==> config.mk <==
export PLATFORM = asap7
export DESIGN_NAME = spmv_row_dispatch_flat
export DESIGN_NICKNAME = d
export VERILOG_FILES = /design/src/rtl/spmv_row_dispatch_if.sv /design/src/rtl/spmv_row_dispatch.sv /design/src/flat_wrapper.sv
export SDC_FILE = /design/constraint.sdc
export NUM_CORES = 1
export LEC_CHECK = 0
export BUFFER_PORTS_ARGS = -buffer_cell BUFx2_ASAP7_75t_R
export CORE_UTILIZATION = 55
export CORNER = TC
export DETAILED_ROUTE_END_ITERATION = 8
export PLACE_DENSITY = 0.89
export SLEW_MARGIN = 10
export SYNTH_ARGS = -nofsm -noshare
export SYNTH_HDL_FRONTEND = slang
export SYNTH_SLANG_ARGS = --single-unit
==> constraint.sdc <==
# times in ps, capacitances in fF
create_clock -name clk -period 1470 [get_ports clk]
set_input_delay 147 -clock clk [delete_from_list [all_inputs] [get_ports clk]]
set_output_delay 147 -clock clk [all_outputs]
set_load 2 [all_outputs]
==> src/rtl/spmv_row_dispatch_if.sv <==
`default_nettype none
// ============================================================================
// Module   : spmv_row_dispatch_if
// Brief    : AXI-Stream bundle for the SpMV row dispatcher: PTR/VAL/XV in, TIMES/A/B out.
// Revision : 1.0
// ============================================================================
interface spmv_row_dispatch_if #(
    parameter int PTR_W  = 32,
    parameter int DATA_W = 64,
    parameter int CNT_W  = 32
);
    logic [PTR_W-1:0]  S_AXIS_PTR_tdata;
    logic              S_AXIS_PTR_tvalid;
    logic              S_AXIS_PTR_tready;
    logic [DATA_W-1:0] S_AXIS_VAL_tdata;
    logic              S_AXIS_VAL_tvalid;
    logic              S_AXIS_VAL_tready;
    logic [DATA_W-1:0] S_AXIS_XV_tdata;
    logic              S_AXIS_XV_tvalid;
    logic              S_AXIS_XV_tready;
    logic [CNT_W-1:0]  M_AXIS_TIMES_tdata;
    logic              M_AXIS_TIMES_tvalid;
    logic              M_AXIS_TIMES_tready;
    logic [DATA_W-1:0] M_AXIS_A_tdata;
    logic              M_AXIS_A_tvalid;
    logic              M_AXIS_A_tready;
    logic [DATA_W-1:0] M_AXIS_B_tdata;
    logic              M_AXIS_B_tvalid;
    logic              M_AXIS_B_tready;

    // slave: the dispatcher's view; master: the surrounding DMA / kernel view
    modport slave (
        input  S_AXIS_PTR_tdata, S_AXIS_PTR_tvalid, output S_AXIS_PTR_tready,
        input  S_AXIS_VAL_tdata, S_AXIS_VAL_tvalid, output S_AXIS_VAL_tready,
        input  S_AXIS_XV_tdata,  S_AXIS_XV_tvalid,  output S_AXIS_XV_tready,
        output M_AXIS_TIMES_tdata, M_AXIS_TIMES_tvalid, input M_AXIS_TIMES_tready,
        output M_AXIS_A_tdata,     M_AXIS_A_tvalid,     input M_AXIS_A_tready,
        output M_AXIS_B_tdata,     M_AXIS_B_tvalid,     input M_AXIS_B_tready
    );

    modport master (
        output S_AXIS_PTR_tdata, S_AXIS_PTR_tvalid, input S_AXIS_PTR_tready,
        output S_AXIS_VAL_tdata, S_AXIS_VAL_tvalid, input S_AXIS_VAL_tready,
        output S_AXIS_XV_tdata,  S_AXIS_XV_tvalid,  input S_AXIS_XV_tready,
        input  M_AXIS_TIMES_tdata, M_AXIS_TIMES_tvalid, output M_AXIS_TIMES_tready,
        input  M_AXIS_A_tdata,     M_AXIS_A_tvalid,     output M_AXIS_A_tready,
        input  M_AXIS_B_tdata,     M_AXIS_B_tvalid,     output M_AXIS_B_tready
    );
endinterface
`default_nettype wire

==> src/rtl/spmv_row_dispatch.sv <==
`default_nettype none
// ============================================================================
// Module   : spmv_row_dispatch
// Brief    : Turns CSR row pointers into per-row nnz counts and forwards that many VAL/XV beats.
// Revision : 1.0
// ============================================================================
module spmv_row_dispatch #(
    parameter int PTR_W  = 32,
    parameter int DATA_W = 64,
    parameter int CNT_W  = 32
) (
    input  wire logic             clk,
    input  wire logic             rst,
    input  wire logic             start_i,
    input  wire logic [CNT_W-1:0] num_rows_i,
    output logic                  busy_o,
    output logic                  done_o,
    output logic                  err_ptr_o,
    spmv_row_dispatch_if.slave    axis
);
    typedef enum logic [2:0] {
        S_IDLE       = 3'd0,
        S_LOAD_BASE  = 3'd1,
        S_LOAD_NEXT  = 3'd2,
        S_EMIT_TIMES = 3'd3,
        S_STREAM     = 3'd4,
        S_DONE       = 3'd5
    } state_t;

    localparam logic [CNT_W-1:0] C_ROW_ONE = CNT_W'(1);
    localparam logic [PTR_W-1:0] C_PTR_ONE = PTR_W'(1);

    state_t            state_q, state_d;
    logic [CNT_W-1:0]  rows_left_q, rows_left_d;
    logic [PTR_W-1:0]  prev_q, prev_d;
    logic [PTR_W-1:0]  cur_q, cur_d;
    logic [PTR_W-1:0]  nnz_q, nnz_d;
    logic [PTR_W-1:0]  a_rem_q, a_rem_d;
    logic [PTR_W-1:0]  b_rem_q, b_rem_d;
    logic              err_q, err_d;

    logic              w_ptr_tready, w_val_tready, w_xv_tready;
    logic              w_times_tvalid, w_a_tvalid, w_b_tvalid;
    logic [DATA_W-1:0] w_a_data, w_b_data;

    always_ff @(posedge clk) begin
        if (rst) begin
            state_q     <= S_IDLE;
            rows_left_q <= '0;
            prev_q      <= '0;
            cur_q       <= '0;
            nnz_q       <= '0;
            a_rem_q     <= '0;
            b_rem_q     <= '0;
            err_q       <= 1'b0;
        end else begin
            state_q     <= state_d;
            rows_left_q <= rows_left_d;
            prev_q      <= prev_d;
            cur_q       <= cur_d;
            nnz_q       <= nnz_d;
            a_rem_q     <= a_rem_d;
            b_rem_q     <= b_rem_d;
            err_q       <= err_d;
        end
    end

    always_comb begin
        state_d        = state_q;
        rows_left_d    = rows_left_q;
        prev_d         = prev_q;
        cur_d          = cur_q;
        nnz_d          = nnz_q;
        a_rem_d        = a_rem_q;
        b_rem_d        = b_rem_q;
        err_d          = err_q;
        w_ptr_tready   = 1'b0;
        w_val_tready   = 1'b0;
        w_xv_tready    = 1'b0;
        w_times_tvalid = 1'b0;
        w_a_tvalid     = 1'b0;
        w_b_tvalid     = 1'b0;
        done_o         = 1'b0;

        case (state_q)
            S_IDLE: begin
                if (start_i) begin
                    rows_left_d = num_rows_i;
                    err_d       = 1'b0;
                    state_d     = (num_rows_i == '0) ? S_DONE : S_LOAD_BASE;
                end
            end
            S_LOAD_BASE: begin
                w_ptr_tready = 1'b1;
                if (axis.S_AXIS_PTR_tvalid) begin
                    prev_d  = axis.S_AXIS_PTR_tdata;
                    state_d = S_LOAD_NEXT;
                end
            end
            S_LOAD_NEXT: begin
                w_ptr_tready = 1'b1;
                if (axis.S_AXIS_PTR_tvalid) begin
                    cur_d = axis.S_AXIS_PTR_tdata;
                    // A decreasing pointer is flagged and treated as an empty row
                    if (axis.S_AXIS_PTR_tdata < prev_q) begin
                        nnz_d = '0;
                        err_d = 1'b1;
                    end else begin
                        nnz_d = axis.S_AXIS_PTR_tdata - prev_q;
                    end
                    rows_left_d = rows_left_q - C_ROW_ONE;
                    state_d     = S_EMIT_TIMES;
                end
            end
            S_EMIT_TIMES: begin
                w_times_tvalid = 1'b1;
                if (axis.M_AXIS_TIMES_tready) begin
                    a_rem_d = nnz_q;
                    b_rem_d = nnz_q;
                    prev_d  = cur_q;
                    if (nnz_q != '0) begin
                        state_d = S_STREAM;
                    end else begin
                        state_d = (rows_left_q != '0) ? S_LOAD_NEXT : S_DONE;
                    end
                end
            end
            S_STREAM: begin
                w_a_tvalid   = axis.S_AXIS_VAL_tvalid & (a_rem_q != '0);
                w_val_tready = axis.M_AXIS_A_tready   & (a_rem_q != '0);
                w_b_tvalid   = axis.S_AXIS_XV_tvalid  & (b_rem_q != '0);
                w_xv_tready  = axis.M_AXIS_B_tready   & (b_rem_q != '0);
                if (w_a_tvalid && axis.M_AXIS_A_tready) begin
                    a_rem_d = a_rem_q - C_PTR_ONE;
                end
                if (w_b_tvalid && axis.M_AXIS_B_tready) begin
                    b_rem_d = b_rem_q - C_PTR_ONE;
                end
                // Leave on the final handshake so the row costs no extra idle cycle
                if ((a_rem_d == '0) && (b_rem_d == '0)) begin
                    state_d = (rows_left_q != '0) ? S_LOAD_NEXT : S_DONE;
                end
            end
            S_DONE: begin
                done_o  = 1'b1;
                state_d = S_IDLE;
            end
            default: begin
                state_d = S_IDLE;
            end
        endcase
    end

    assign busy_o    = (state_q != S_IDLE) && (state_q != S_DONE);
    assign err_ptr_o = err_q;

    assign w_a_data = axis.S_AXIS_VAL_tdata;
    assign w_b_data = axis.S_AXIS_XV_tdata;

    assign axis.S_AXIS_PTR_tready   = w_ptr_tready;
    assign axis.S_AXIS_VAL_tready   = w_val_tready;
    assign axis.S_AXIS_XV_tready    = w_xv_tready;
    assign axis.M_AXIS_TIMES_tvalid = w_times_tvalid;
    assign axis.M_AXIS_TIMES_tdata  = CNT_W'(nnz_q);
    assign axis.M_AXIS_A_tvalid     = w_a_tvalid;
    assign axis.M_AXIS_A_tdata      = w_a_data;
    assign axis.M_AXIS_B_tvalid     = w_b_tvalid;
    assign axis.M_AXIS_B_tdata      = w_b_data;
endmodule
`default_nettype wire

==> src/flat_wrapper.sv <==
// flat-port wrapper written by rule: the top's interface ports become plain ports
module spmv_row_dispatch_flat 
#(
    parameter int PTR_W  = 32,
    parameter int DATA_W = 64,
    parameter int CNT_W  = 32
)
  (clk, rst, start_i, num_rows_i, busy_o, done_o, err_ptr_o, axis_S_AXIS_PTR_tdata, axis_S_AXIS_PTR_tvalid, axis_S_AXIS_PTR_tready, axis_S_AXIS_VAL_tdata, axis_S_AXIS_VAL_tvalid, axis_S_AXIS_VAL_tready, axis_S_AXIS_XV_tdata, axis_S_AXIS_XV_tvalid, axis_S_AXIS_XV_tready, axis_M_AXIS_TIMES_tdata, axis_M_AXIS_TIMES_tvalid, axis_M_AXIS_TIMES_tready, axis_M_AXIS_A_tdata, axis_M_AXIS_A_tvalid, axis_M_AXIS_A_tready, axis_M_AXIS_B_tdata, axis_M_AXIS_B_tvalid, axis_M_AXIS_B_tready);
  spmv_row_dispatch_if #(.PTR_W(PTR_W), .DATA_W(DATA_W), .CNT_W(CNT_W)) axis_i ();
  input  wire logic clk;
  input  wire logic rst;
  input  wire logic start_i;
  input  wire logic [CNT_W-1:0] num_rows_i;
  output logic busy_o;
  output logic done_o;
  output logic err_ptr_o;
  input wire logic [$bits(axis_i.S_AXIS_PTR_tdata)-1:0] axis_S_AXIS_PTR_tdata;
  input wire logic [$bits(axis_i.S_AXIS_PTR_tvalid)-1:0] axis_S_AXIS_PTR_tvalid;
  output wire logic [$bits(axis_i.S_AXIS_PTR_tready)-1:0] axis_S_AXIS_PTR_tready;
  input wire logic [$bits(axis_i.S_AXIS_VAL_tdata)-1:0] axis_S_AXIS_VAL_tdata;
  input wire logic [$bits(axis_i.S_AXIS_VAL_tvalid)-1:0] axis_S_AXIS_VAL_tvalid;
  output wire logic [$bits(axis_i.S_AXIS_VAL_tready)-1:0] axis_S_AXIS_VAL_tready;
  input wire logic [$bits(axis_i.S_AXIS_XV_tdata)-1:0] axis_S_AXIS_XV_tdata;
  input wire logic [$bits(axis_i.S_AXIS_XV_tvalid)-1:0] axis_S_AXIS_XV_tvalid;
  output wire logic [$bits(axis_i.S_AXIS_XV_tready)-1:0] axis_S_AXIS_XV_tready;
  output wire logic [$bits(axis_i.M_AXIS_TIMES_tdata)-1:0] axis_M_AXIS_TIMES_tdata;
  output wire logic [$bits(axis_i.M_AXIS_TIMES_tvalid)-1:0] axis_M_AXIS_TIMES_tvalid;
  input wire logic [$bits(axis_i.M_AXIS_TIMES_tready)-1:0] axis_M_AXIS_TIMES_tready;
  output wire logic [$bits(axis_i.M_AXIS_A_tdata)-1:0] axis_M_AXIS_A_tdata;
  output wire logic [$bits(axis_i.M_AXIS_A_tvalid)-1:0] axis_M_AXIS_A_tvalid;
  input wire logic [$bits(axis_i.M_AXIS_A_tready)-1:0] axis_M_AXIS_A_tready;
  output wire logic [$bits(axis_i.M_AXIS_B_tdata)-1:0] axis_M_AXIS_B_tdata;
  output wire logic [$bits(axis_i.M_AXIS_B_tvalid)-1:0] axis_M_AXIS_B_tvalid;
  input wire logic [$bits(axis_i.M_AXIS_B_tready)-1:0] axis_M_AXIS_B_tready;
  assign axis_i.S_AXIS_PTR_tdata = axis_S_AXIS_PTR_tdata;
  assign axis_i.S_AXIS_PTR_tvalid = axis_S_AXIS_PTR_tvalid;
  assign axis_S_AXIS_PTR_tready = axis_i.S_AXIS_PTR_tready;
  assign axis_i.S_AXIS_VAL_tdata = axis_S_AXIS_VAL_tdata;
  assign axis_i.S_AXIS_VAL_tvalid = axis_S_AXIS_VAL_tvalid;
  assign axis_S_AXIS_VAL_tready = axis_i.S_AXIS_VAL_tready;
  assign axis_i.S_AXIS_XV_tdata = axis_S_AXIS_XV_tdata;
  assign axis_i.S_AXIS_XV_tvalid = axis_S_AXIS_XV_tvalid;
  assign axis_S_AXIS_XV_tready = axis_i.S_AXIS_XV_tready;
  assign axis_M_AXIS_TIMES_tdata = axis_i.M_AXIS_TIMES_tdata;
  assign axis_M_AXIS_TIMES_tvalid = axis_i.M_AXIS_TIMES_tvalid;
  assign axis_i.M_AXIS_TIMES_tready = axis_M_AXIS_TIMES_tready;
  assign axis_M_AXIS_A_tdata = axis_i.M_AXIS_A_tdata;
  assign axis_M_AXIS_A_tvalid = axis_i.M_AXIS_A_tvalid;
  assign axis_i.M_AXIS_A_tready = axis_M_AXIS_A_tready;
  assign axis_M_AXIS_B_tdata = axis_i.M_AXIS_B_tdata;
  assign axis_M_AXIS_B_tvalid = axis_i.M_AXIS_B_tvalid;
  assign axis_i.M_AXIS_B_tready = axis_M_AXIS_B_tready;
  spmv_row_dispatch #(.PTR_W(PTR_W), .DATA_W(DATA_W), .CNT_W(CNT_W)) u_core (.clk(clk), .rst(rst), .start_i(start_i), .num_rows_i(num_rows_i), .busy_o(busy_o), .done_o(done_o), .err_ptr_o(err_ptr_o), .axis(axis_i));
endmodule
After elaboration in Yosys (flattened, before gate mapping)
Cells that the tools add are included.

word-level totals
  bits in registers = 196
  input port bits = 201
  output and inout bits = 169
  word-level logic and storage cells = 86

operators by class
  $add $sub $neg = 4
  $lt $le $gt $ge = 1
  equality and inequality tests = 12
  muxes and demuxes = 34
  bitwise operators = 4
  reductions and logical operators = 23

operator list
  cell                                                 count
  two-way mux 32 bit                                   10
  one-hot mux 32 bit (2 select lines)                  4
  nonzero test 32 bit                                  4
  logical NOT 32 bit                                   3
  subtractor 32 x 1 -> 32 bit (second input constant)  3
  less-than comparator 32 bit                          1
  subtractor 32 bit                                    1
  two-way mux 3 bit                                    8
  one-hot mux 3 bit (5 select lines)                   1
  two-way mux 1 bit                                    10
  != test 2 bit (second input constant)                4
  == test 3 x 2 -> 1 bit (second input constant)       2
  == test 3 bit (second input constant)                2
  AND reduction 3 bit                                  2
  nonzero test 2 bit                                   3
  AND reduction 5 bit                                  1
  AND 1 bit                                            4
  logical AND 1 bit                                    4
  != test 2 x 1 -> 1 bit (second input constant)       2
  AND reduction 2 bit                                  2
  AND reduction 4 bit                                  1
  == test 3 x 1 -> 1 bit (second input constant)       1
  logical NOT 3 bit                                    1
  != test 3 bit (second input constant)                1
  3 further kinds                                      3

Depth between registers and ports, before layout
  depth after elaboration = 9
  mapped depth = 13

Worst setup path after synthesis
No wires, ideal clock.

  path kind = in2reg
  start point = in axis_S_AXIS_VAL_tvalid
  end point = reg u_core.state_q[1]
  arrival time = 505.7 ps
  slack = 957.6 ps
  cell stages on the path = 10
  cells stage by stage = AND2x2 > INVx1 > AO31x2 > OR5x1 > XNOR2x1 > OR5x1 > OR5x1 > OR5x1 > AO221x1 > OA211x2

on the way
  word-level cells in the longest chain between the ends = 8

ends and longest elaborated chain
  item                                     RTL line                  source
  from (decl)                              flat_wrapper.sv:21        input wire logic [$bits(axis_i.S_AXIS_VAL_tvalid)-1:0] axis_S_AXIS_VAL_tvalid;
  AND 1 bit                                spmv_row_dispatch.sv:129  w_a_tvalid = axis.S_AXIS_VAL_tvalid & (a_rem_q != '0);
  logical AND 1 bit                        spmv_row_dispatch.sv:133  if (w_a_tvalid && axis.M_AXIS_A_tready) begin
  two-way mux 32 bit                       spmv_row_dispatch.sv:133
  two-way mux 32 bit                       spmv_row_dispatch.sv:85   case (state_q)
  logical NOT 32 bit                       spmv_row_dispatch.sv:140  if ((a_rem_d == '0) && (b_rem_d == '0)) begin
  logical AND 1 bit                        spmv_row_dispatch.sv:140
  != test 2 x 1 -> 1 bit (no source line)  -
  AND reduction 5 bit (no source line)     -
  to (signal assigned)                     spmv_row_dispatch.sv:57   state_q <= state_d;
  to (decl)                                spmv_row_dispatch.sv:33   state_t state_q, state_d;

No other way between the ends. The select of a mux whose other input is x is not followed.
A chain may end at the register's enable or synchronous reset.

Final worst setup path
  start point = reg u_core.state_q[1]
  end point = reg u_core.b_rem_q[23]

on the way
  word-level cells in the longest chain between the ends = 3

ends and longest elaborated chain
  item                                                                         RTL line                 source
  == test 3 x 2 -> 1 bit / == test 3 bit (equally long branches)               spmv_row_dispatch.sv:85
  != test 2 bit (no source line) / nonzero test 2 bit (equally long branches)  -
  AND reduction 2 bit (no source line)                                         -
  to (signal assigned)                                                         spmv_row_dispatch.sv:63  b_rem_q <= b_rem_d;
  to (decl)                                                                    spmv_row_dispatch.sv:39  logic [PTR_W-1:0] b_rem_q, b_rem_d;

Several ways; a longest one is shown, not always the timed one.

==> results.toml <==
[outcome]
outcome = "complete, no violations"

[floorplan]
die_h_microns = 21.3
core-area_sq_um = 370
pin_count = 370
placementRows = 71
die_w_microns = 21.3
start_util_pct = 55.7
dieArea_sq_um = 455

[power_and_ir_drop]
ir_drop_uv = 1470
p_per_area_nw_per_um2 = 4180
power_frac_comb_pct = 55.1
swShare_pct = 41.3
p_sw_mw = 0.359
p_clk_share_pct = 15.3
pwr-share-seq_pct = 29.6
p_leak_nw = 192
power.internal_mw = 0.511

[yosys]
synth_seq_cells = 196
synthTopCellsByArea = "DFFHQNx1, BUFx2, OA211x2"
yosysTopAreaCellShare_pct = 27.8
synth.distinct_cells = 41
yosys.cell_count.top_type = "BUFx2"
yosys.area.top_type = "DFFHQNx1"
synthesis.nets = 1898
synthCells = 1696
async_reset_ff_share_pct = 0
synth-main-ff-cell = "DFFHQNx1"
synth-seq-area-share_pct = 27.8
syn_area_sq_um = 206
ys.warnings.count = 1
netlist_top_cells_count = "BUFx2, DFFHQNx1, INVx1, NAND2x1, AO21x1"
synth_area_per_cell_sq_um = 0.121

[route]
wirelength_microns = 4630
detail_route.vias_per_cell = 8.96
wl_m2_microns = 1490
drt_iter0_drc = 533
wl_m4_microns = 648
antenna_left = 0
drc = 0
vias = 15700
m3_length_microns = 2250
dr.pass1.iters = 4
wire_per_inst_microns = 2.64
top_layer_used = "M6"

[hold_path]
hold_path_class = "flip-flop to flip-flop"
holdPathStages = 1

[critical_path]
cp.depth = 7
path_cells = "OR3x1 > BUFx3 > INVx1 > AO21x2 > OA211x2 > AO21x1 > AOI21x1"
crit_type = "flip-flop to flip-flop"
critPathLaunchType = "flip-flop"
reg2regPathDepth = 7
slowest_delay_ps = 139
arrival_ps = 693
slowest_stage = "DFFHQNx1"
crit_path_max_fanout = 66
path_delay_family = "compound AO/OA/AOI/OAI gates"
critPathRequiredTime_ps = 1540
path_buf_inv = 2
cp-end-kind = "flip-flop"

[clock_tree]
cts.reportedPaths.clkPinSlew_ps = 21
clock_sinks = 196
htree_levels = 4
cts-root-buf = "BUFx4"
cts_resized = 0
worstSkewPairLatency_ps = 90
cts_buffers = 17
post-cts-setup-buffers = 0
hold_buffers = 0
cts_tree = "built"
ctsLongestPathBuffers = 2

[placed_design]
dp_hpwl_microns = 3380
gp_congestion = 0.622
io_buffers = 113
dp_slack_ps = 866

[cells_and_area]
nets = 1805
nFillCells = 1729
multi_input_area_sq_um = 126
drive_gt1_share_pct = 36.1
syn_to_final_growth_pct = 1.30
n_antenna_cell = 0
regArea_sq_um = 57.2

[timing]
clock_skew_ps = 8.15
relSlewSlack_pct = 15.1
rsz0062_at_grt = "no"
fin_crit_sh_pct = 42.4
period_needed_ps = 623
drv_slew = 0
fin_ws_ps = 847
hold_viol = 0
setup_viol = 0
fmax_mhz = 1610
tightest_slew_ps = 272
fin_setup_tns_ps = 0

[global_routing]
grt_usage_pct = 11.8
grt_max_degree = 86
grt_pass1_wl_microns = 7040
overflow = 0
grt_pass1_vias = 14000

[job]
maxCapViolCount = 0
-- power by group through the flow --
| stage | clock network, mW | registers (mW) | logic, mW |
|---|---|---|---|
| floorplan | 0 | 0.251 | 0.442 |
| global placement | 0 | 0.263 | 0.463 |
| detailed placement | 0 | 0.264 | 0.470 |
| CTS | 0.133 | 0.258 | 0.473 |
| global route | 0.137 | 0.260 | 0.495 |
| finish | 0.133 | 0.258 | 0.480 |
-- cell type report --
type	count	share of cell area, %
repair buffers	121	4.32
well taps	142	1.99
multi-input cells	1140	60.4
inverters	127	2.68
flip-flops and latches	196	27.4
clock inverters	12	1.27
clock buffers	20	1.96
-- per-stage QoR --
stage          power [mW]  instance area, sq um  hold slack [ps]  std cells  util (%)
5_1_grt             0.892                   208             57.0       1758      56.4
2_1_floorplan       0.694                   206             52.8       1696         -
6_report            0.871                   208             56.3       1758      56.4
4_1_cts             0.863                   208             55.9       1758      56.4
3_3_place_gp        0.726                   202             54.5       1726      54.6
3_5_place_dp        0.734                   202             55.9       1726      54.6
-- cell usage in the layout (no fill, tap or decap), drive strengths merged, types with 44 or more instances in the layout --
master	n
INV	133
OR3	51
AND3	61
XNOR2	49
XOR2	44
AO21	123
NAND2	125
AND4	56
BUF	141
AND2	106
DFFHQN	196
OA211	110
OA21	72
-- worst paths after layout --
kind                                       from                                  to  slack (ps)
max reg2reg                   u_core.state_q[1]                  u_core.b_rem_q[23]         847
min reg2reg  u_core.axis.M_AXIS_TIMES_tdata[25]  u_core.axis.M_AXIS_TIMES_tdata[25]          56
min          u_core.axis.M_AXIS_TIMES_tdata[25]  u_core.axis.M_AXIS_TIMES_tdata[25]          56
max                           u_core.state_q[1]                  u_core.b_rem_q[23]         847
-- sequential cells by signal, indices dropped and copies added (netlist names) --
register and flops:
u_core.rows_left_q 32, u_core.cur_q 32, u_core.axis.M_AXIS_TIMES_tdata 32, u_core.err_ptr_o 1, u_core.state_q 3, u_core.prev_q 32
u_core.b_rem_q 32, u_core.a_rem_q 32
-- cells by family (layout without fill, tap and decap cells) --
group	after synthesis	in the layout	synth area share, %
AOI/OAI and AO/OA	513	513	29.2
and+or+nand+nor	524	524	24.0
buffers and inverters	360	280	11.1
xor gates and xnor gates	93	93	7.26
adders and majority gates	10	10	0.673
DFF	196	196	27.8
-- metal layers --
| metal | track usage, % | up-vias |
|---|---|---|
| M1 | - | 5759 |
| M2 | 26.0 | 8241 |
| M3 | 24.0 | 1331 |
| M4 | 3.56 | 329 |
| M5 | 3.09 | 84 |
| M6 | 1.21 | 0 |
| M7 | 0 | - |
Note: power is estimated with default switching activity, not from simulation.
